===== src/rtl/atm_pkg.sv =====
// Shared key codes, FSM encoding and transaction types for the ATM keypad front end.
package atm_pkg;
    localparam logic [3:0] K_DEPOSITO = 4'd10;
    localparam logic [3:0] K_RETIRO   = 4'd11;
    localparam logic [3:0] K_ENTER    = 4'd14;
    localparam logic [3:0] K_BORRAR   = 4'd15;

    localparam logic TIPO_DEPOSITO = 1'b0;
    localparam logic TIPO_RETIRO   = 1'b1;

    typedef enum logic [2:0] {
        ST_IDLE   = 3'd0,
        ST_PIN    = 3'd1,
        ST_SEL    = 3'd2,
        ST_MONTO  = 3'd3,
        ST_ESPERA = 3'd4,
        ST_BLOQ   = 3'd5
    } atm_state_t;

    function automatic logic is_digit(input logic [3:0] c);
        return c <= 4'd9;
    endfunction

    function automatic logic is_illegal(input logic [3:0] c);
        return (c == 4'd12) || (c == 4'd13);
    endfunction
endpackage


===== src/rtl/keypad_debouncer.sv =====
// Turns a bouncing key level plus code into one registered event per stable press.
module keypad_debouncer #(
    parameter int DEBOUNCE_CYCLES = 4
) (
    input  logic       clk,
    input  logic       rst,
    input  logic       tecla_raw,
    input  logic [3:0] tecla_cod,
    output logic       tecla_evt,
    output logic [3:0] tecla_val
);
    localparam int CW = $clog2(DEBOUNCE_CYCLES + 1);
    localparam logic [CW-1:0] DC = CW'(DEBOUNCE_CYCLES);

    logic [CW-1:0] cnt;
    logic [CW-1:0] cnt_nx;
    logic [3:0]    last_cod;
    logic          armed;

    assign cnt_nx = cnt + 1'b1;

    // armed=1: counting a stable press; armed=0: counting a stable release.
    always_ff @(posedge clk) begin
        if (rst) begin
            cnt       <= '0;
            last_cod  <= '0;
            armed     <= 1'b0;
            tecla_evt <= 1'b0;
            tecla_val <= '0;
        end else begin
            tecla_evt <= 1'b0;
            if (armed) begin
                if (tecla_raw) begin
                    last_cod <= tecla_cod;
                    if (cnt != '0 && tecla_cod == last_cod) begin
                        if (cnt_nx == DC) begin
                            tecla_evt <= 1'b1;
                            tecla_val <= tecla_cod;
                            armed     <= 1'b0;
                            cnt       <= '0;
                        end else begin
                            cnt <= cnt_nx;
                        end
                    end else begin
                        cnt <= CW'(1);
                    end
                end else begin
                    cnt <= '0;
                end
            end else begin
                if (!tecla_raw) begin
                    if (cnt_nx == DC) begin
                        armed <= 1'b1;
                        cnt   <= '0;
                    end else begin
                        cnt <= cnt_nx;
                    end
                end else begin
                    cnt <= '0;
                end
            end
        end
    end
endmodule


===== src/rtl/atm_keypad_frontend.sv =====
// Session sequencer between the keypad and the ATM controller: PIN, transaction select, amount.
module atm_keypad_frontend
    import atm_pkg::*;
#(
    parameter int DEBOUNCE_CYCLES = 4,
    parameter int PIN_DIGITS      = 4,
    parameter int MAX_MONTO_DIG   = 9
) (
    input  logic        clk,
    input  logic        rst,
    input  logic        tecla_raw,
    input  logic [3:0]  tecla_cod,
    input  logic        tarjeta_recibida,
    input  logic        pin_incorrecto,
    input  logic        bloqueo,
    input  logic        balance_actualizado,
    input  logic        entregar_dinero,
    input  logic        fondos_insuficientes,
    output logic [3:0]  digito,
    output logic        digito_stb,
    output logic        tipo_trans,
    output logic [31:0] monto,
    output logic        monto_stb,
    output logic        tecla_error
);
    localparam int PCW = $clog2(PIN_DIGITS + 1);
    localparam logic [PCW-1:0] PIN_LAST = PCW'(PIN_DIGITS - 1);
    localparam logic [3:0]     NDIG_MAX = 4'(MAX_MONTO_DIG);

    atm_state_t     state;
    logic [PCW-1:0] pin_cnt;
    logic [3:0]     ndig;
    logic [31:0]    acc;
    logic [31:0]    acc_nx;
    logic           tecla_evt;
    logic [3:0]     tecla_val;
    logic           done;

    keypad_debouncer #(.DEBOUNCE_CYCLES(DEBOUNCE_CYCLES)) u_deb (
        .clk       (clk),
        .rst       (rst),
        .tecla_raw (tecla_raw),
        .tecla_cod (tecla_cod),
        .tecla_evt (tecla_evt),
        .tecla_val (tecla_val)
    );

    assign acc_nx = {acc[28:0], 3'b000} + {acc[30:0], 1'b0} + {28'd0, tecla_val};
    assign done   = balance_actualizado | entregar_dinero | fondos_insuficientes;

    always_ff @(posedge clk) begin
        if (rst) begin
            state       <= ST_IDLE;
            pin_cnt     <= '0;
            ndig        <= '0;
            acc         <= '0;
            digito      <= '0;
            digito_stb  <= 1'b0;
            tipo_trans  <= 1'b0;
            monto       <= '0;
            monto_stb   <= 1'b0;
            tecla_error <= 1'b0;
        end else begin
            digito_stb  <= 1'b0;
            monto_stb   <= 1'b0;
            tecla_error <= 1'b0;
            case (state)
                ST_IDLE: begin
                    if (tarjeta_recibida) begin
                        state   <= ST_PIN;
                        pin_cnt <= '0;
                    end
                end
                ST_BLOQ: ;
                default: begin
                    // Flags outrank keys; a key landing on a flag cycle is dropped.
                    if (bloqueo) begin
                        state <= ST_BLOQ;
                    end else if (pin_incorrecto) begin
                        state   <= ST_PIN;
                        pin_cnt <= '0;
                    end else if (state == ST_ESPERA) begin
                        if (done) state <= ST_IDLE;
                    end else if (tecla_evt) begin
                        if (is_illegal(tecla_val)) begin
                            tecla_error <= 1'b1;
                        end else begin
                            case (state)
                                ST_PIN: begin
                                    if (is_digit(tecla_val)) begin
                                        digito     <= tecla_val;
                                        digito_stb <= 1'b1;
                                        pin_cnt    <= pin_cnt + 1'b1;
                                        if (pin_cnt == PIN_LAST) state <= ST_SEL;
                                    end else begin
                                        tecla_error <= 1'b1;
                                    end
                                end
                                ST_SEL: begin
                                    if (tecla_val == K_DEPOSITO || tecla_val == K_RETIRO) begin
                                        tipo_trans <= (tecla_val == K_RETIRO) ? TIPO_RETIRO : TIPO_DEPOSITO;
                                        state      <= ST_MONTO;
                                        acc        <= '0;
                                        ndig       <= '0;
                                    end else begin
                                        tecla_error <= 1'b1;
                                    end
                                end
                                ST_MONTO: begin
                                    if (is_digit(tecla_val)) begin
                                        if (ndig < NDIG_MAX) begin
                                            acc  <= acc_nx;
                                            ndig <= ndig + 1'b1;
                                        end else begin
                                            tecla_error <= 1'b1;
                                        end
                                    end else if (tecla_val == K_BORRAR) begin
                                        acc  <= '0;
                                        ndig <= '0;
                                    end else if (tecla_val == K_ENTER && ndig != '0) begin
                                        monto     <= acc;
                                        monto_stb <= 1'b1;
                                        state     <= ST_ESPERA;
                                    end else begin
                                        tecla_error <= 1'b1;
                                    end
                                end
                                default: ;
                            endcase
                        end
                    end
                end
            endcase
        end
    end
endmodule


===== config.mk =====
export PLATFORM = asap7
export DESIGN_NAME = atm_keypad_frontend
export DESIGN_NICKNAME = d
export VERILOG_FILES = /design/src/rtl/atm_pkg.sv /design/src/rtl/keypad_debouncer.sv /design/src/rtl/atm_keypad_frontend.sv
export SDC_FILE = /design/constraint.sdc
export NUM_CORES = 1
export LEC_CHECK = 0
export BUFFER_PORTS_ARGS = -buffer_cell BUFx2_ASAP7_75t_R
export CORE_ASPECT_RATIO = 1.1
export CORE_MARGIN = 1
export CORE_UTILIZATION = 35
export CORNER = TC
export CTS_BUF_LIST = BUFx8_ASAP7_75t_R
export CTS_CLUSTER_DIAMETER = 30
export CTS_CLUSTER_SIZE = 12
export DETAILED_ROUTE_END_ITERATION = 12
export PLACE_DENSITY = 0.51
export SLEW_MARGIN = 0
export SYNTH_ARGS = -nofsm -noshare
export SYNTH_HDL_FRONTEND = slang
export SYNTH_SLANG_ARGS = --single-unit

===== constraint.sdc =====
# times in ps, capacitances in fF
create_clock -name clk -period 360 [get_ports clk]
set_input_delay 36 -clock clk [delete_from_list [all_inputs] [get_ports clk]]
set_output_delay 36 -clock clk [all_outputs]
set_load 5 [all_outputs]

===== asap7_excerpts/config.mk =====
# Some lines of asap7/config.mk
# A value set with ?= is a default, which the design's own settings replace.
export DONT_USE_CELLS          = *x1p*_ASAP7* *xp*_ASAP7*
export DONT_USE_CELLS          += SDF* ICG*
export PLACE_DENSITY ?= 0.60
export MIN_ROUTING_LAYER       ?= M2
export MIN_CLK_ROUTING_LAYER   ?= M4
export MAX_ROUTING_LAYER       ?= M7

===== asap7_excerpts/tech.lef =====
# Some lines of asap7/lef/asap7_tech_1x_201209.lef
LAYER M1
  TYPE ROUTING ;
  DIRECTION VERTICAL ;
  PITCH 0.036 ;
  WIDTH 0.018 ;
END M1
LAYER M2
  TYPE ROUTING ;
  DIRECTION HORIZONTAL ;
  WIDTH 0.018 ;
  PITCH 0.045 0.036 ;
END M2
LAYER M3
  TYPE ROUTING ;
  DIRECTION VERTICAL ;
  PITCH 0.036 ;
  WIDTH 0.018 ;
END M3
LAYER M4
  TYPE ROUTING ;
  DIRECTION HORIZONTAL ;
  PITCH 0.048 ;
  WIDTH 0.024 ;
END M4
LAYER M5
  TYPE ROUTING ;
  DIRECTION VERTICAL ;
  PITCH 0.048 ;
  WIDTH 0.024 ;
END M5
LAYER M6
  TYPE ROUTING ;
  DIRECTION HORIZONTAL ;
  PITCH 0.064 ;
  WIDTH 0.032 ;
END M6
LAYER M7
  TYPE ROUTING ;
  DIRECTION VERTICAL ;
  PITCH 0.064 ;
  WIDTH 0.032 ;
  TYPE ROUTING ;
  DIRECTION VERTICAL ;
END M7
# Some lines of asap7/lef/asap7sc7p5t_28_R_1x_220121a.lef
SITE asap7sc7p5t
  CLASS CORE ;
  SIZE 0.054 BY 0.270 ;
END asap7sc7p5t

===== asap7_excerpts/setRC.tcl =====
# Some lines of asap7/setRC.tcl
# Resistance in kohm and capacitance in fF, per um of wire. Final timing uses extracted values instead.
set_layer_rc -layer M2 -resistance 4.62311E-02 -capacitance 1.84542E-01
set_layer_rc -layer M3 -resistance 3.63251E-02 -capacitance 1.53955E-01
set_layer_rc -layer M4 -resistance 2.03083E-02 -capacitance 1.89434E-01
set_layer_rc -layer M5 -resistance 1.93005E-02 -capacitance 1.71593E-01
set_layer_rc -layer M6 -resistance 1.18619E-02 -capacitance 1.76146E-01
set_layer_rc -layer M7 -resistance 1.25311E-02 -capacitance 1.47030E-01
set_wire_rc -signal -resistance 3.23151E-02 -capacitance 1.73323E-01
set_wire_rc -clock -resistance 5.13971E-02 -capacitance 1.44549E-01

===== asap7_excerpts/cells.lib =====
/* Parts of the Liberty data used for synthesis and timing (excerpt, values as in the source).
   Cells: for some kinds of gate, the type with the most total area after synthesis of run 1. It
   also covers part of the worst setup path after synthesis of run 1. Delay tables are given for
   some arcs of that path, cut to the rows and columns near its slews and loads. Where several
   tables fit an arc's edges, the slowest sets its delay; tables that set no delay on this path are
   left out. Further tables are examples, with their first few index points only. Units and nominal
   conditions, the same in each file, are given once. Everything else is left out. */
/* asap7/lib/NLDM/asap7sc7p5t_AO_RVT_TT_nldm_211120.lib.gz */
library (asap7sc7p5t_AO_RVT_TT_nldm_211120) {
  delay_model : table_lookup;
  capacitive_load_unit (1,ff);
  leakage_power_unit : "1pW";
  time_unit : "1ps";
  voltage_unit : "1V";
  nom_temperature : 25;
  nom_voltage : 0.7;
  operating_conditions (PVT_0P7V_25C) {
    process : 1;
    temperature : 25;
    voltage : 0.7;
  }
  lu_table_template (delay_template_7x7_x1) {
    variable_1 : input_net_transition;
    variable_2 : total_output_net_capacitance;
  }
  cell (AO221x1_ASAP7_75t_R) {
    area : 0.1458;
    pin (Y) {
      direction : output;
      function : "(A1 * A2) + (B1 * B2) + (C)";
      timing () {
        related_pin : "B1";
        timing_sense : positive_unate;
        timing_type : combinational;
        when : "(A1 * !A2 * B2 * !C)";
        cell_rise (delay_template_7x7_x1) {
          index_1 ("10, 20");
          index_2 ("1.44, 2.88, 5.76");
          values ( \
            "28.224, 34.6834, 46.4951", \
            "31.3968, 37.8571, 49.6886" \
          );
        }
      }
    }
    pin (A1) {
      direction : input;
      capacitance : 0.47191;
      rise_capacitance : 0.464921;
      fall_capacitance : 0.47191;
    }
    pin (A2) {
      direction : input;
      capacitance : 0.437606;
      rise_capacitance : 0.435392;
      fall_capacitance : 0.437606;
    }
    pin (B1) {
      direction : input;
      capacitance : 0.517836;
      rise_capacitance : 0.517645;
      fall_capacitance : 0.517836;
    }
    pin (B2) {
      direction : input;
      capacitance : 0.484954;
      rise_capacitance : 0.484954;
      fall_capacitance : 0.479405;
    }
    pin (C) {
      direction : input;
      capacitance : 0.481658;
      rise_capacitance : 0.475252;
      fall_capacitance : 0.481658;
    }
  }
}
/* asap7/lib/NLDM/asap7sc7p5t_INVBUF_RVT_TT_nldm_220122.lib.gz */
library (asap7sc7p5t_INVBUF_RVT_TT_nldm_211120) {
  lu_table_template (delay_template_7x7_x1) {
    variable_1 : input_net_transition;
    variable_2 : total_output_net_capacitance;
  }
  cell (BUFx2_ASAP7_75t_R) {
    area : 0.0729;
    pin (Y) {
      direction : output;
      function : "A";
      timing () {
        related_pin : "A";
        timing_sense : positive_unate;
        timing_type : combinational;
        cell_rise (delay_template_7x7_x1) {
          index_1 ("20, 40");
          index_2 ("2.88, 5.76");
          values ( \
            "25.515, 31.5351", \
            "31.04, 37.1229" \
          );
        }
      }
    }
    pin (A) {
      direction : input;
      capacitance : 0.534279;
      rise_capacitance : 0.534279;
      fall_capacitance : 0.53423;
    }
  }
}
/* asap7/lib/NLDM/asap7sc7p5t_OA_RVT_TT_nldm_211120.lib.gz */
library (asap7sc7p5t_OA_RVT_TT_nldm_211120) {
  lu_table_template (delay_template_7x7_x1) {
    variable_1 : input_net_transition;
    variable_2 : total_output_net_capacitance;
  }
  cell (OA211x2_ASAP7_75t_R) {
    area : 0.11664;
    leakage_power () {
      value : 158.446;
    }
    pin (Y) {
      direction : output;
      function : "(A1 * B * C) + (A2 * B * C)";
      timing () {
        related_pin : "B";
        timing_sense : positive_unate;
        timing_type : combinational;
        when : "(A1 * !A2 * C)";
        cell_rise (delay_template_7x7_x1) {
          index_1 ("5, 10, 20");
          index_2 ("1.44, 2.88");
          values ( \
            "26.8818, 31.0281", \
            "28.1596, 32.3016", \
            "30.5514, 34.6914" \
          );
        }
      }
    }
    pin (A1) {
      direction : input;
      capacitance : 0.488092;
      rise_capacitance : 0.483123;
      fall_capacitance : 0.488092;
    }
    pin (A2) {
      direction : input;
      capacitance : 0.516908;
      rise_capacitance : 0.516651;
      fall_capacitance : 0.516908;
    }
    pin (B) {
      direction : input;
      capacitance : 0.393812;
      rise_capacitance : 0.393812;
      fall_capacitance : 0.387549;
    }
    pin (C) {
      direction : input;
      capacitance : 0.404454;
      rise_capacitance : 0.404454;
      fall_capacitance : 0.395856;
    }
  }
}
/* asap7/lib/NLDM/asap7sc7p5t_SEQ_RVT_TT_nldm_220123.lib */
library (asap7sc7p5t_SEQ_RVT_TT_nldm_220123) {
  lu_table_template (delay_template_7x7) {
    variable_1 : input_net_transition;
    variable_2 : total_output_net_capacitance;
  }
  power_lut_template (passive_power_template_7x1) {
    variable_1 : input_transition_time;
  }
  cell (DFFHQNx1_ASAP7_75t_R) {
    area : 0.2916;
    leakage_power () {
      value : 229.737;
    }
    pin (QN) {
      direction : output;
      function : "IQN";
      timing () {
        related_pin : "CLK";
        timing_sense : non_unate;
        timing_type : rising_edge;
        cell_fall (delay_template_7x7) {
          index_1 ("5, 10");
          index_2 ("2.88, 5.76, 11.52, 23.04");
          values ( \
            "58.9449, 71.3712, 92.0028, 130.155", \
            "60.6831, 73.1098, 93.7363, 131.906" \
          );
        }
      }
    }
    pin (CLK) {
      direction : input;
      capacitance : 0.474736;
      rise_capacitance : 0.474467;
      fall_capacitance : 0.474736;
      internal_power () {
        when : "(!D * !QN)";
        fall_power (passive_power_template_7x1) {
          index_1 ("5, 10");
          values ( \
            "0.573837, 0.570405" \
          );
        }
      }
    }
    pin (D) {
      direction : input;
      capacitance : 0.558822;
      rise_capacitance : 0.558822;
      fall_capacitance : 0.555706;
    }
    ff (IQN,IQNN) {
      clocked_on : "CLK";
      next_state : "!D";
    }
  }
}
/* asap7/lib/NLDM/asap7sc7p5t_SIMPLE_RVT_TT_nldm_211120.lib.gz */
library (asap7sc7p5t_SIMPLE_RVT_TT_nldm_211120) {
  lu_table_template (delay_template_7x7_x1) {
    variable_1 : input_net_transition;
    variable_2 : total_output_net_capacitance;
  }
  cell (FAx1_ASAP7_75t_R) {
    area : 0.20412;
    pin (CON) {
      direction : output;
      function : "(!A * !B) + (!A * !CI) + (!B * !CI)";
      timing () {
        related_pin : "A";
        timing_sense : negative_unate;
        timing_type : combinational;
        when : "(B * !CI)";
        cell_rise (delay_template_7x7_x1) {
          index_1 ("20, 40, 80");
          index_2 ("0.72, 1.44, 2.88");
          values ( \
            "23.9436, 29.6903, 41.0582", \
            "29.1153, 35.0914, 46.5197", \
            "36.5732, 43.8283, 56.6794" \
          );
        }
      }
    }
    pin (SN) {
      direction : output;
      function : "(A * B * !CI) + (A * !B * CI) + (!A * B * CI) + (!A * !B * !CI)";
    }
    pin (A) {
      direction : input;
      capacitance : 1.82696;
      rise_capacitance : 1.82329;
      fall_capacitance : 1.82696;
    }
    pin (B) {
      direction : input;
      capacitance : 1.99671;
      rise_capacitance : 1.99586;
      fall_capacitance : 1.99671;
    }
    pin (CI) {
      direction : input;
      capacitance : 1.49446;
      rise_capacitance : 1.4923;
      fall_capacitance : 1.49446;
    }
  }
  cell (NAND2x1_ASAP7_75t_R) {
    area : 0.08748;
    pin (Y) {
      direction : output;
      function : "(!A) + (!B)";
      timing () {
        related_pin : "B";
        timing_sense : negative_unate;
        timing_type : combinational;
        cell_rise (delay_template_7x7_x1) {
          index_1 ("10, 20, 40");
          index_2 ("0.72, 1.44, 2.88");
          values ( \
            "10.162, 13.1686, 19.0423", \
            "13.3084, 16.7799, 22.6515", \
            "17.7759, 22.5123, 29.8862" \
          );
        }
      }
    }
    pin (A) {
      direction : input;
      capacitance : 0.990183;
      rise_capacitance : 0.990183;
      fall_capacitance : 0.953971;
    }
    pin (B) {
      direction : input;
      capacitance : 0.990331;
      rise_capacitance : 0.988843;
      fall_capacitance : 0.990331;
    }
  }
  cell (OR3x1_ASAP7_75t_R) {
    area : 0.08748;
    leakage_power () {
      value : 98.7865;
    }
    pin (Y) {
      direction : output;
      function : "(A) + (B) + (C)";
    }
    pin (A) {
      direction : input;
      capacitance : 0.591509;
      rise_capacitance : 0.591509;
      fall_capacitance : 0.589412;
    }
    pin (B) {
      direction : input;
      capacitance : 0.553062;
      rise_capacitance : 0.541743;
      fall_capacitance : 0.553062;
    }
    pin (C) {
      direction : input;
      capacitance : 0.553348;
      rise_capacitance : 0.540973;
      fall_capacitance : 0.553348;
    }
  }
  cell (XNOR2x2_ASAP7_75t_R) {
    area : 0.16038;
    leakage_power () {
      value : 236.537;
    }
    pin (Y) {
      direction : output;
      function : "(A * B) + (!A * !B)";
      timing () {
        related_pin : "B";
        timing_sense : negative_unate;
        timing_type : combinational;
        when : "!A";
        cell_fall (delay_template_7x7_x1) {
          index_1 ("10, 20, 40");
          index_2 ("1.44, 2.88");
          values ( \
            "35.6131, 39.2336", \
            "38.2382, 41.883", \
            "42.1618, 45.8018" \
          );
        }
      }
    }
    pin (A) {
      direction : input;
      capacitance : 0.972655;
      rise_capacitance : 0.968393;
      fall_capacitance : 0.972655;
    }
    pin (B) {
      direction : input;
      capacitance : 0.940348;
      rise_capacitance : 0.940348;
      fall_capacitance : 0.83577;
    }
  }
}

# Word-level counts from Yosys, hierarchy flattened

Index checks and enable logic that the tools add are counted.

Register bits after elaboration: 95
Output and inout port bits: 40
Logic and storage cells: 149

Add/sub/neg operators: 5
Magnitude comparators: 2
Eq/ne operators: 29
Multiplexer cells: 56
Bitwise logic cells: 16
Reductions and logical operators: 26

Operators by type and width:

| kind                                           | count |
|---|---|
| two-way mux 32 bit                             | 4 |
| two-way mux 3 bit                              | 26 |
| one-hot mux 32 bit (2 select lines)            | 1 |
| adder 32 bit                                   | 1 |
| adder 32 x 4 -> 32 bit                         | 1 |
| == test 4 bit (second input constant)          | 6 |
| AND reduction 8 bit                            | 3 |
| AND reduction 10 bit                           | 2 |
| != test 6 x 5 -> 1 bit (second input constant) | 3 |
| != test 6 bit (second input constant)          | 3 |
| two-way mux 1 bit                              | 16 |
| two-way mux 4 bit                              | 4 |
| inverter 1 bit                                 | 14 |
| one-hot mux 3 bit (2 select lines)             | 2 |
| AND reduction 12 bit                           | 1 |
| nonzero test 3 bit                             | 4 |
| OR reduction 11 bit                            | 1 |
| != test 5 x 4 -> 1 bit (second input constant) | 2 |
| == test 3 x 2 -> 1 bit (second input constant) | 3 |
| == test 3 bit (second input constant)          | 3 |
| one-hot mux 3 bit (3 select lines)             | 1 |
| OR reduction 9 bit                             | 1 |
| one-hot mux 4 bit (2 select lines)             | 1 |
| nonzero test 7 bit                             | 1 |
| 23 further kinds                               | 30 |

# Depth between registers and ports, before layout

Gate-level depths: netlist of run 1.

Depth after elaboration: 12
Depth in mapped cells: 11
Mapped depth without buffers: 10

# Cells and area by module

From an unflattened synthesis of run 1, not the netlist that was laid out.

Cells, all modules: 953
Area, all modules: 113.753 µm²

By module, submodules not included:

| module              | times used | cells each | area an instance (µm²) |
|---|---|---|---|
| atm_keypad_frontend | 1          | 880        | 104.262 |
| keypad_debouncer    | 1          | 73         | 9.492 |

# Worst setup path after synthesis of run 1

Ideal clock, no wire load.

Path type: reg-to-reg
Start: reg acc[0]
End: reg acc[28]
Library setup time: 20.5 ps
Arrival: 377.1 ps
Slack: -37.6 ps
Stages on the path, launching flop included: 12
Path buffers: 1
Period minus slack after synthesis: 397.6 ps
Path through: DFFHQNx1 FAx1 BUFx2 XNOR2x2 NAND2x1 AO221x1 AO22x1 AO211x2 AO21x1 OA211x2 XNOR2x1 AO32x1

Word-level cells in the longest chain between the ends: 5

RTL lines:

| element                             | RTL line                   | text |
|---|---|---|
| from (decl)                         | atm_keypad_frontend.sv:33  | `logic [31:0] acc;` |
| from (signal assigned)              | atm_keypad_frontend.sv:112 | `acc <= acc_nx;` |
| adder 32 bit                        | atm_keypad_frontend.sv:48  | `assign acc_nx = {acc[28:0], 3'b000} + {acc[30:0], 1'b0} + {28'd0, tecla_val};` |
| adder 32 x 4 -> 32 bit              | atm_keypad_frontend.sv:48  |  |
| two-way mux 32 bit                  | atm_keypad_frontend.sv:111 | `if (ndig < NDIG_MAX) begin` |
| two-way mux 32 bit                  | atm_keypad_frontend.sv:110 | `if (is_digit(tecla_val)) begin` |
| one-hot mux 32 bit (2 select lines) | atm_keypad_frontend.sv:88  | `case (state)` |

Every way passes these cells. The select of a mux whose other input is x is not followed.
A chain may end at the register's enable or synchronous reset.

# Worst setup path in the final report of run 1

Start: reg acc[0]
End: reg acc[25]

The elaborated chain is that of the path after synthesis.

# Cells and area after synthesis of run 1, for the excerpt's cell types

Instances and area:

| library cell                  | count | total area (µm²) |
|---|---|---|
| DFFHQNx1                      | 95    | 27.702 |
| XNOR2x2                       | 63    | 10.104 |
| OA211x2                       | 58    | 6.765 |
| OR3x1                         | 72    | 6.299 |
| NAND2x1                       | 69    | 6.036 |
| BUFx2                         | 49    | 3.572 |
| AO221x1                       | 5     | 0.729 |
| FAx1                          | 1     | 0.204 |
| types not in the excerpt (30) | 520   | 50.840 |
| total                         | 932   | 112.251 |

# Slew, load and delay along the worst setup path after synthesis of run 1

Ideal clock, no wire load.

Path type: reg-to-reg
Clock arrival at the launching flip-flop: 0.0 ps

Arc by arc:

| library cell | arc       | transitions  | input slew (ps) | fanout | output load (fF) | arc delay (ps) | output arrival (ps) |
|---|---|---|---|---|---|---|---|
| DFFHQNx1     | CLK to QN | rise to fall | 0.0             | 6      | 5.79             | 69.7           | 69.7 |
| FAx1         | A to CON  | fall to rise | 53.3            | 1      | 0.53             | 29.9           | 99.7 |
| BUFx2        | A to Y    | rise to rise | 39.4            | 7      | 5.65             | 36.7           | 136.4 |
| XNOR2x2      | B to Y    | rise to fall | 28.9            | 1      | 0.99             | 38.9           | 175.3 |
| NAND2x1      | B to Y    | fall to rise | 10.5            | 1      | 0.52             | 9.5            | 184.7 |
| AO221x1      | B1 to Y   | rise to rise | 14.7            | 3      | 1.94             | 32.0           | 216.7 |
| AO22x1       | B2 to Y   | rise to rise | 23.7            | 4      | 2.49             | 34.3           | 251.0 |
| AO211x2      | A1 to Y   | rise to rise | 27.3            | 3      | 2.10             | 35.7           | 286.7 |
| AO21x1       | A1 to Y   | rise to rise | 16.1            | 1      | 0.39             | 17.7           | 304.4 |
| OA211x2      | B to Y    | rise to rise | 8.4             | 1      | 1.51             | 27.9           | 332.3 |
| XNOR2x1      | B to Y    | rise to rise | 14.6            | 1      | 0.47             | 20.9           | 353.2 |
| AO32x1       | A3 to Y   | rise to rise | 14.0            | 1      | 0.56             | 23.9           | 377.1 |

Arrival: 377.1 ps
Data required time: 339.5 ps
Slack: -37.6 ps

==> impl_metrics.ini, run 1 <==
[detailed_routing]
maxUsedRoutingLayer = M5
wl_m2_um = 1140
drt_drc_violations_left = 0
m3_layer_wire_length_in_the_routed_design_um = 1240
route.vias.total = 8487
drtAntennaViolNets = 0
drtPass1Iterations = 4
drt_wl_total_um = 2500
wl_m4_um = 101
avgRoutedWirePerCell_um = 2.00
drt_iter0_drc = 139
avgViaCountPerCell = 6.77

[placed_design]
place.gp.congestion = 0.564
port_buffers = 52
dp_hpwl_um = 1950
place_area_um2 = 132

[floorplanning]
die_width_um = 19.1
design.core.area_um2 = 317
initial_utilization = 0.354
core.rowCount = 69
floorplan.io_pins = 53
area_of_the_die_um2 = 396
die-height_um = 20.8

[worst_setup_path]
critical_path_s_slowest_cell = DFFHQNx2
path_cells = FAx1 > INVx1 > BUFx3 > NOR3x1 > MAJx2 > OAI21x1 > AO22x2 > OA211x2 > OA31x2 > XNOR2x2 > AO32x1
critPathBufInv = 2
startpoint_type = flop
critPathCaptureType = flop
critical_path.top_delay_family = compound AO/OA/AOI/OAI gates
critPathKind = reg -> reg
worst-endpoint-required_ps = 412
arrival_ps = 434
critical_path_peak_fanout = 4
critical_path.max_stage_delay_ps = 68

[layout]
num-fill-cells = 1633
area_growth_syn_to_layout_pct = 20.0
finalNetCount = 1124
layout.cell_area.non_filler_um2 = 135
final_core_utilization = 0.425
final_common_cell = BUFx3
n_antenna_cell = 0
drive_gt1_frac = 0.503
final_cell_mix = BUFx3, INVx1, DFFHQNx1

[clock_network]
clock_tree.buffer_depth = 2
inserted_clock_buffers = 9
clk_latency_ps = 57
cts_tree = built
clkSlewWorstSetupHoldPaths_ps = 21
clk_root_buffer_cell = BUFx8
cts.sink_count = 95
cts_htree_levels = 3
cts.hold.buffers_added = 0

[outcome]
violations = negative setup slack
status = finished with violations

[synth]
yosys_warnings = 1
synth_top_flop_cell = DFFHQNx1
syn_area_um2 = 112
syn-mean-instance-area_um2 = 0.120
top_area_cells_in_the_synthesized_netlist = DFFHQNx1, XNOR2x2, OA211x2
netlist_instances = 932
asyncSetResetFlopFracSynth = 0
synth_seq_cells = 95
yosysSeqAreaShare = 0.247
synth_cell_type_count = 38
yosys.area.top_type_share = 0.247
synth_fp_nets = 946
yosysTopAreaCell = DFFHQNx1

[power]
power_density_nw_per_um2 = 4670
leakagePower_nw = 162
power.total_mw = 0.629
vdd_drop_max_mv = 2.00

[timing]
period_share = 1.06
final-hold-violation-count = 0
worst_pin_slew_ps = 130
final-max-slew-violation-count = 0
worst_slew_margin_rel = 0.593
rsz0062_at_grt = yes
setup_slack_ps = -22.0
skew_ps = 4.36
finalCriticalPeriod_ps = 382
maximum_achievable_frequency_mhz = 2620
setup_viol_count_final = 20

[run]
drv.max_cap_violation_count = 0

[global_routing]
grt_use_total = 0.0768
vias_in_the_first_global_route = 7898
grt_overflow = 0
grt_first_pass_wirelength_um = 3960
largest_net_degree_at_the_start_of_global_routing = 52

[min_path]
hold_class = in -> reg
Yosys cell counts (2+ instances only):
library cell  count
OA211x2          58
OAI22x1          23
OR3x1            72
OA21x2           36
XNOR2x1           9
AO211x2           3
OAI21x1          11
DFFHQNx1         95
AOI211x1          5
AOI22x1           2
INVx1           103
AO22x1            3
MAJx2            24
AND2x2           58
AOI21x1          14
BUFx2            49
NAND2x1          69
AOI221x1          2
XNOR2x2          63
AND4x1            6
NOR3x1            3
OA31x2            4
OR2x2            34
BUFx6f            3
NOR2x1           37
AO32x1           13
AND3x1           28
OA221x2           2
AND5x1            4
OR4x1             9
BUFx3            10
AO221x1           5
AO21x1           44
OA22x2            4
XOR2x2           22
NAND3x1           3
flip-flops by register name, summed over array words and instances, names as in the netlist, 3 cells and up:
name and count:
u_deb.cnt 3, u_deb.last_cod 4, pin_cnt 3, acc 32
state 3, u_deb.tecla_val 4, monto 32, ndig 4
digito 4
per-layer routing:
metal  track usage  vias to the layer above
M7               0                        -
M6               0                        0
M5         0.00743                        0
M4          0.0162                       30
M3           0.161                      240
M2           0.185                     4695
M1               -                     3522
final cells by class:
type / count / area, µm² / share of cell area
Timing Repair Buffer: 229 / 20.7 / 0.154
Tap cell: 138 / 4.02 / 0.0299
Clock buffer: 10 / 1.75 / 0.0130
Sequential cell: 95 / 27.7 / 0.206
Clock inverter: 6 / 0.744 / 0.00552
Inverter: 103 / 4.52 / 0.0335
Multi-Input combinational cell: 672 / 75.3 / 0.559
report_power, final:
part,switching (mW),internal [mW],total [mW]
combinational,0.0464,0.0365,0.0830
clock,0.123,0.103,0.226
sequential,0.00340,0.317,0.320
final timing paths:
path / from / endpoint / slack [ps] / cells after the start
min: tecla_raw / u_deb.cnt[0] / 11 / 3
min reg2reg: u_deb.cnt[1] / u_deb.cnt[1] / 54 / 1
max: acc[0] / acc[25] / -22 / 11
max reg2reg: acc[0] / acc[25] / -22 / 11
tightest hold or removal path, delay by kind of cell:
| family | cells | cell delay (ps) |
|---|---|---|
| simple gates | 1 | 18 |
| buf+inv | 1 | 17 |
| compound gates | 1 | 9 |
kinds of logic (layout without fill, tap and decap cells):
kind of cell	Yosys count	after routing	synth area share
fa+ha+maj	25	25	0.0299
flops	95	95	0.247
compound gates	229	229	0.244
xor+xnor	94	94	0.135
simple gates	324	324	0.260
buf+inv	165	348	0.0836
per-stage QoR:
step	TNS, ps	instances	hold slack [ps]	setup slack (ps)
CTS	-234	1252	8.96	-24.5
global placement	-302	1232	52.6	-24.4
global route	-518	1253	9.82	-38.1
finish	-215	1253	10.8	-22.0
detailed placement	-373	1232	53.5	-28.3
floorplan	-217	932	48.8	-27.0
what timing repair did:
item | 4_1_cts | 5_1_grt
endpoints found under the setup margin | 23 | 29
pin swaps | 37 | 12
setup buffers | 4 | 1
resized for setup | 5 | 3
(Power assumes the default switching activity.)
==> run 2: changes to the inputs <==
CORE_ASPECT_RATIO = default   (was 1.1)
==> run 2 against run 1 <==
  * Count of clock-buffer cells in the layout stayed put
  * Combinational power is 4.1% higher
  * Critical path depth is 1 lower
  * Critical endpoint is now acc[28]
  * The run still ends with negative setup slack unresolved
  * Register-to-register slack worse by 15 ps
  * Worst setup slack worse by 15 ps
  * Routed wire length is 1.2% lower
  * Worst hold slack worse by 0.28 ps
  * First-iteration DRC count is 27% higher
  * Clock power is 4% lower
  * Via count is 0.34% lower
==> impl_metrics.ini, run 2 (synthesized netlist as in run 1, its figures left out) <==
[outcome]
status = finished with violations
violations = negative setup slack

[layout]
area_occupied_by_multi_input_gates_um2 = 75.3
final_core_utilization = 0.421
area.sequential_um2 = 27.7
num-fill-cells = 1626
finalNetCount = 1120
n_antenna_cell = 0
area_growth_syn_to_layout_pct = 19.3
layout.cell_area.non_filler_um2 = 134
final_cell_mix = BUFx3, INVx1, DFFHQNx1
drive_gt1_frac = 0.500
final_common_cell = BUFx3
largestRegisters = acc x32, monto x32
instances_no_fill = 1243

[floorplanning]
area_of_the_die_um2 = 396
initial_utilization = 0.352
die_width_um = 19.9
design.core.area_um2 = 319
die-height_um = 19.9
core.rowCount = 66
floorplan.io_pins = 53

[worst_setup_path]
critical_path.max_stage_delay_ps = 64
startpoint_type = flop
worst-r2r-setup-slack_ps = -37
worst-endpoint-required_ps = 412
arrival_ps = 449
critPathKind = reg -> reg
worstReg2RegEnd = acc[28]
worst_r2r_startpoint = acc[0]
critical_path_peak_fanout = 4
path_cells = FAx1 > INVx1 > OR3x1 > AO221x1 > AO22x2 > AO211x2 > AO21x1 > OA211x2 > XNOR2x1 > AO32x1
critical_path_s_slowest_cell = DFFHQNx2
reg2regPathDepth = 10
critPathCaptureType = flop

[timing]
final-hold-violation-count = 0
period_share = 1.10
setup_viol_count_final = 22
finalCriticalPeriod_ps = 397
worst_pin_slew_ps = 83.6
skew_ps = 3.75
maximum_achievable_frequency_mhz = 2520
final-max-slew-violation-count = 0
worst_slew_margin_rel = 0.739
setup_slack_ps = -36.8
rsz0062_at_grt = yes

[power]
vdd_drop_max_mv = 2.10
leakagePower_nw = 161
power_density_nw_per_um2 = 4660
power.total_mw = 0.625

[global_routing]
grt_overflow = 0
vias_in_the_first_global_route = 7660
largest_net_degree_at_the_start_of_global_routing = 34
grt_use_total = 0.0769
grt_first_pass_wirelength_um = 3880

[detailed_routing]
avgRoutedWirePerCell_um = 1.99
route.vias.total = 8458
drtPass1Iterations = 4
drt_wl_total_um = 2470
drt_iter0_drc = 176
wl_m4_um = 117
drt_drc_violations_left = 0
m3_layer_wire_length_in_the_routed_design_um = 1190
drtAntennaViolNets = 0
wl_m2_um = 1120
avgViaCountPerCell = 6.80

[min_path]
hold_class = in -> reg
hold_depth = 3
hold_end = u_deb.cnt[0]
min_from = tecla_raw

[placed_design]
place.gp.congestion = 0.562
dp_hpwl_um = 1920
place_area_um2 = 131
placedCellCount = 1222
port_buffers = 52

[clock_network]
cts.hold.buffers_added = 0
cts_tree = built
clk_root_buffer_cell = BUFx8
clock_tree.buffer_depth = 2
cts_htree_levels = 3
inserted_clock_buffers = 9
clk_latency_ps = 57
cts.sink_count = 95
clkSlewWorstSetupHoldPaths_ps = 19

[run]
drv.max_cap_violation_count = 0
==> run 2: cell types whose count changed in the layout (fill, tap and decap cells not counted), sizes merged <==
| cell | previous run | this run |
|---|---|---|
| CKINVDC | 1 | 0 |
| BUF | 239 | 235 |
| INV | 108 | 109 |
==> run 2: what timing repair did <==
item	4_1_cts	5_1_grt
endpoints found under the setup margin	24	28
resized for setup	4	1
hold endpoints to repair	0	0
pin swaps	15	4
setup buffers	4	1
==> run 2: final cells by class <==
class                   instances  area share
clock buffers                  10      0.0131
inverters                     103      0.0337
well taps                     132      0.0287
multi-input cells             672       0.562
flip-flops and latches         95       0.207
repair buffers                225       0.152
clock inverters                 6     0.00337
==> run 2: worst max path at each step <==
stage                     startpoint       to  depth (start not counted)
after floorplan               acc[0]  acc[28]                         10
after global placement        acc[2]  acc[28]                         10
after detailed placement      acc[2]  acc[28]                         10
after CTS                     acc[0]  acc[28]                         10
after global routing          acc[0]  acc[28]                         10
final                         acc[0]  acc[28]                         10
==> run 2: worst max-delay path: cells and delay by family, from the launching register on <==
kind	cells	cell delay (ps)
adders and majority gates	1	58
AOI/OAI and AO/OA	6	190
buffers and inverters	1	24
DFF	1	64
and+or+nand+nor	1	35
xor gates and xnor gates	1	21
==> run 2: report_power, final <==
| group | switching (mW) | internal (mW) | leakage, nW | total, mW |
|---|---|---|---|---|
| logic | 0.0480 | 0.0383 | 137 | 0.0864 |
| registers | 0.00296 | 0.317 | 20.9 | 0.320 |
| clock network | 0.117 | 0.101 | 2.87 | 0.218 |
==> run 2: layer usage <==
layer  global-route usage  up-vias  share of wire
M1                      -     3513              -
M2                  0.190     4650           0.45
M3                  0.155      256           0.48
M4                 0.0158       39          0.047
M5                 0.0110        0          0.015
M6                      0        0              0
M7                      0        -              0
==> run 2: per-stage QoR <==
| stage | setup slack, ps | hold slack, ps | setup TNS [ps] |
|---|---|---|---|
| global placement | -35.0 | 52.8 | -427 |
| CTS | -38.9 | 7.29 | -499 |
| finish | -36.8 | 10.5 | -440 |
| global route | -47.1 | 7.15 | -706 |
| detailed placement | -42.1 | 53.1 | -571 |
| floorplan | -27.0 | 48.8 | -217 |
==> run 3: changes to the inputs <==
CORE_UTILIZATION = 40   (was 35)
PLACE_DENSITY = 0.57   (was 0.51)
==> run 3 against run 2 <==
  * Clock skew increased by 2.7 ps
  * Critical path type unchanged
  * The run still ends with negative setup slack unresolved
  * Cell area decreased by 0.12%
  * Non-clock buffer count decreased by 13
  * Sequential power about the same
  * Critical endpoint unchanged
  * Global-route usage increased by 0.57 points
  * Sequential share of layout area about the same
==> impl_metrics.ini, run 3 (synthesized netlist as in run 1, its figures left out) <==
[timing]
finalCriticalPeriod_ps = 383
maximum_achievable_frequency_mhz = 2610
rsz0062_at_grt = yes
worst_slew_margin_rel = 0.737
worst_pin_slew_ps = 84.2
totalNegativeSetupSlack_ps = -199
setup_viol_count_final = 19
final-max-slew-violation-count = 0
final-hold-violation-count = 0
skew_ps = 6.43
setup_slack_ps = -23.2
worst_hold_slack_ps = 4.17
period_share = 1.06

[floorplanning]
design.core.area_um2 = 275
die_width_um = 18.8
initial_utilization = 0.408
core.rowCount = 61
area_of_the_die_um2 = 352
die-height_um = 18.8
floorplan.io_pins = 53

[global_routing]
grt_first_pass_wirelength_um = 3770
largest_net_degree_at_the_start_of_global_routing = 35
grt_overflow = 0
grt_use_total = 0.0826
vias_in_the_first_global_route = 7512

[worst_setup_path]
critical_path_s_slowest_cell = DFFHQNx1
critPathKind = reg -> reg
worst-endpoint-required_ps = 412
worst_r2r_startpoint = acc[2]
worstReg2RegEnd = acc[28]
critical_path.max_stage_delay_ps = 64
startpoint_type = flop
reg2regPathDepth = 10
critPathCaptureType = flop
critical_path_peak_fanout = 4
worst-r2r-setup-slack_ps = -23
arrival_ps = 435
path_cells = FAx1 > INVx1 > OR3x1 > AO221x1 > AO22x2 > AO211x2 > AO21x1 > OA211x2 > XNOR2x1 > AO32x1

[clock_network]
clock_tree.buffer_depth = 2
clk_root_buffer_cell = BUFx8
clkSlewWorstSetupHoldPaths_ps = 27
cts_htree_levels = 3
inserted_clock_buffers = 9
clk_latency_ps = 59
cts_tree = built
cts.sink_count = 95

[detailed_routing]
drt_drc_violations_left = 0
route.vias.total = 8460
drtAntennaViolNets = 0
avgRoutedWirePerCell_um = 1.94
drt_iter0_drc = 224
avgViaCountPerCell = 6.93
drtPass1Iterations = 4
drt_wl_total_um = 2370

[power]
p_seq_frac = 0.502
power_frac_comb = 0.133
p_int_mw = 0.452
power_density_nw_per_um2 = 4760
power.total_mw = 0.636
leakagePower_nw = 160
power.share.clock = 0.365
netSwitchingFraction = 0.289
net-switching-power_mw = 0.184
vdd_drop_max_mv = 4.58

[min_path]
hold_depth = 3
min_from = tecla_raw
hold_end = u_deb.cnt[0]
hold_class = in -> reg

[layout]
num-fill-cells = 1465
largestRegisters = acc x32, monto x32
final_common_cell = BUFx3
finalNetCount = 1107
instances_no_fill = 1220
area_growth_syn_to_layout_pct = 19.2
n_antenna_cell = 0
drive_gt1_frac = 0.499
final_cell_mix = BUFx3, INVx1, DFFHQNx1
layout.cell_area.non_filler_um2 = 134
final_core_utilization = 0.487

[placed_design]
placedCellCount = 1198
dp_worst_setup_slack_ps = -27.1
dp_hpwl_um = 1840
place.gp.congestion = 0.572
place_area_um2 = 130
port_buffers = 52

[outcome]
violations = negative setup slack
status = finished with violations

[run]
drv.max_cap_violation_count = 0
-- run 3: cell types whose count changed in the layout (fill, tap and decap cells not counted), sizes merged --
cell and delta:
CKINVDC +3, INV -2, BUF -14
-- run 3: routing by layer --
metal / up-vias / part of all wire / track usage / wire length (µm)
M7: - / 0 / 0 / 0
M6: 0 / 0 / 0 / 0
M5: 0 / 0.016 / 0.0119 / 38
M4: 35 / 0.058 / 0.0155 / 138
M3: 299 / 0.48 / 0.166 / 1140
M2: 4638 / 0.45 / 0.207 / 1060
M1: 3488 / - / - / -
-- run 3: power by group through the flow --
stage	clock, mW	sequential [mW]	combinational [mW]
after floorplan	0	0.332	0.0708
after detailed placement	0	0.333	0.0842
after CTS	0.236	0.320	0.0851
after global routing	0.245	0.319	0.0895
after global placement	0	0.333	0.0843
final	0.232	0.319	0.0848
-- run 3: critical path, delay by kind of cell, from the launching register on --
kind / cells / cell delay (ps)
DFF: 1 / 64
and+or+nand+nor: 1 / 32
xor gates and xnor gates: 1 / 21
buffers and inverters: 1 / 18
adders and majority gates: 1 / 54
AOI/OAI and AO/OA: 6 / 189
-- run 3: area by class of cell --
class	count	area (µm²)	area share
multi-input cells	672	75.5	0.564
flip-flops and latches	95	27.7	0.207
repair buffers	212	19.5	0.146
inverters	103	4.52	0.0338
well taps	122	3.56	0.0266
clock buffers	9	1.57	0.0118
clock inverters	7	1.36	0.0101
-- run 3: worst max path at each step --
stage                start       to  slack, ps  depth (start not counted)
finish              acc[2]  acc[28]        -23                         10
global route        acc[2]  acc[28]        -40                         10
CTS                 acc[0]  acc[25]        -29                         11
detailed placement  acc[2]  acc[25]        -27                         11
global placement    acc[2]  acc[25]        -20                         11
floorplan           acc[0]  acc[28]        -27                         10
-- run 3: repair_timing --
| action | 4_1_cts | 5_1_grt |
|---|---|---|
| endpoints found under the setup margin | 24 | 36 |
| pin swaps | 32 | 21 |
| resized for setup | 7 | 4 |
| hold buffers | 0 | 0 |
| setup buffers | 4 | 2 |
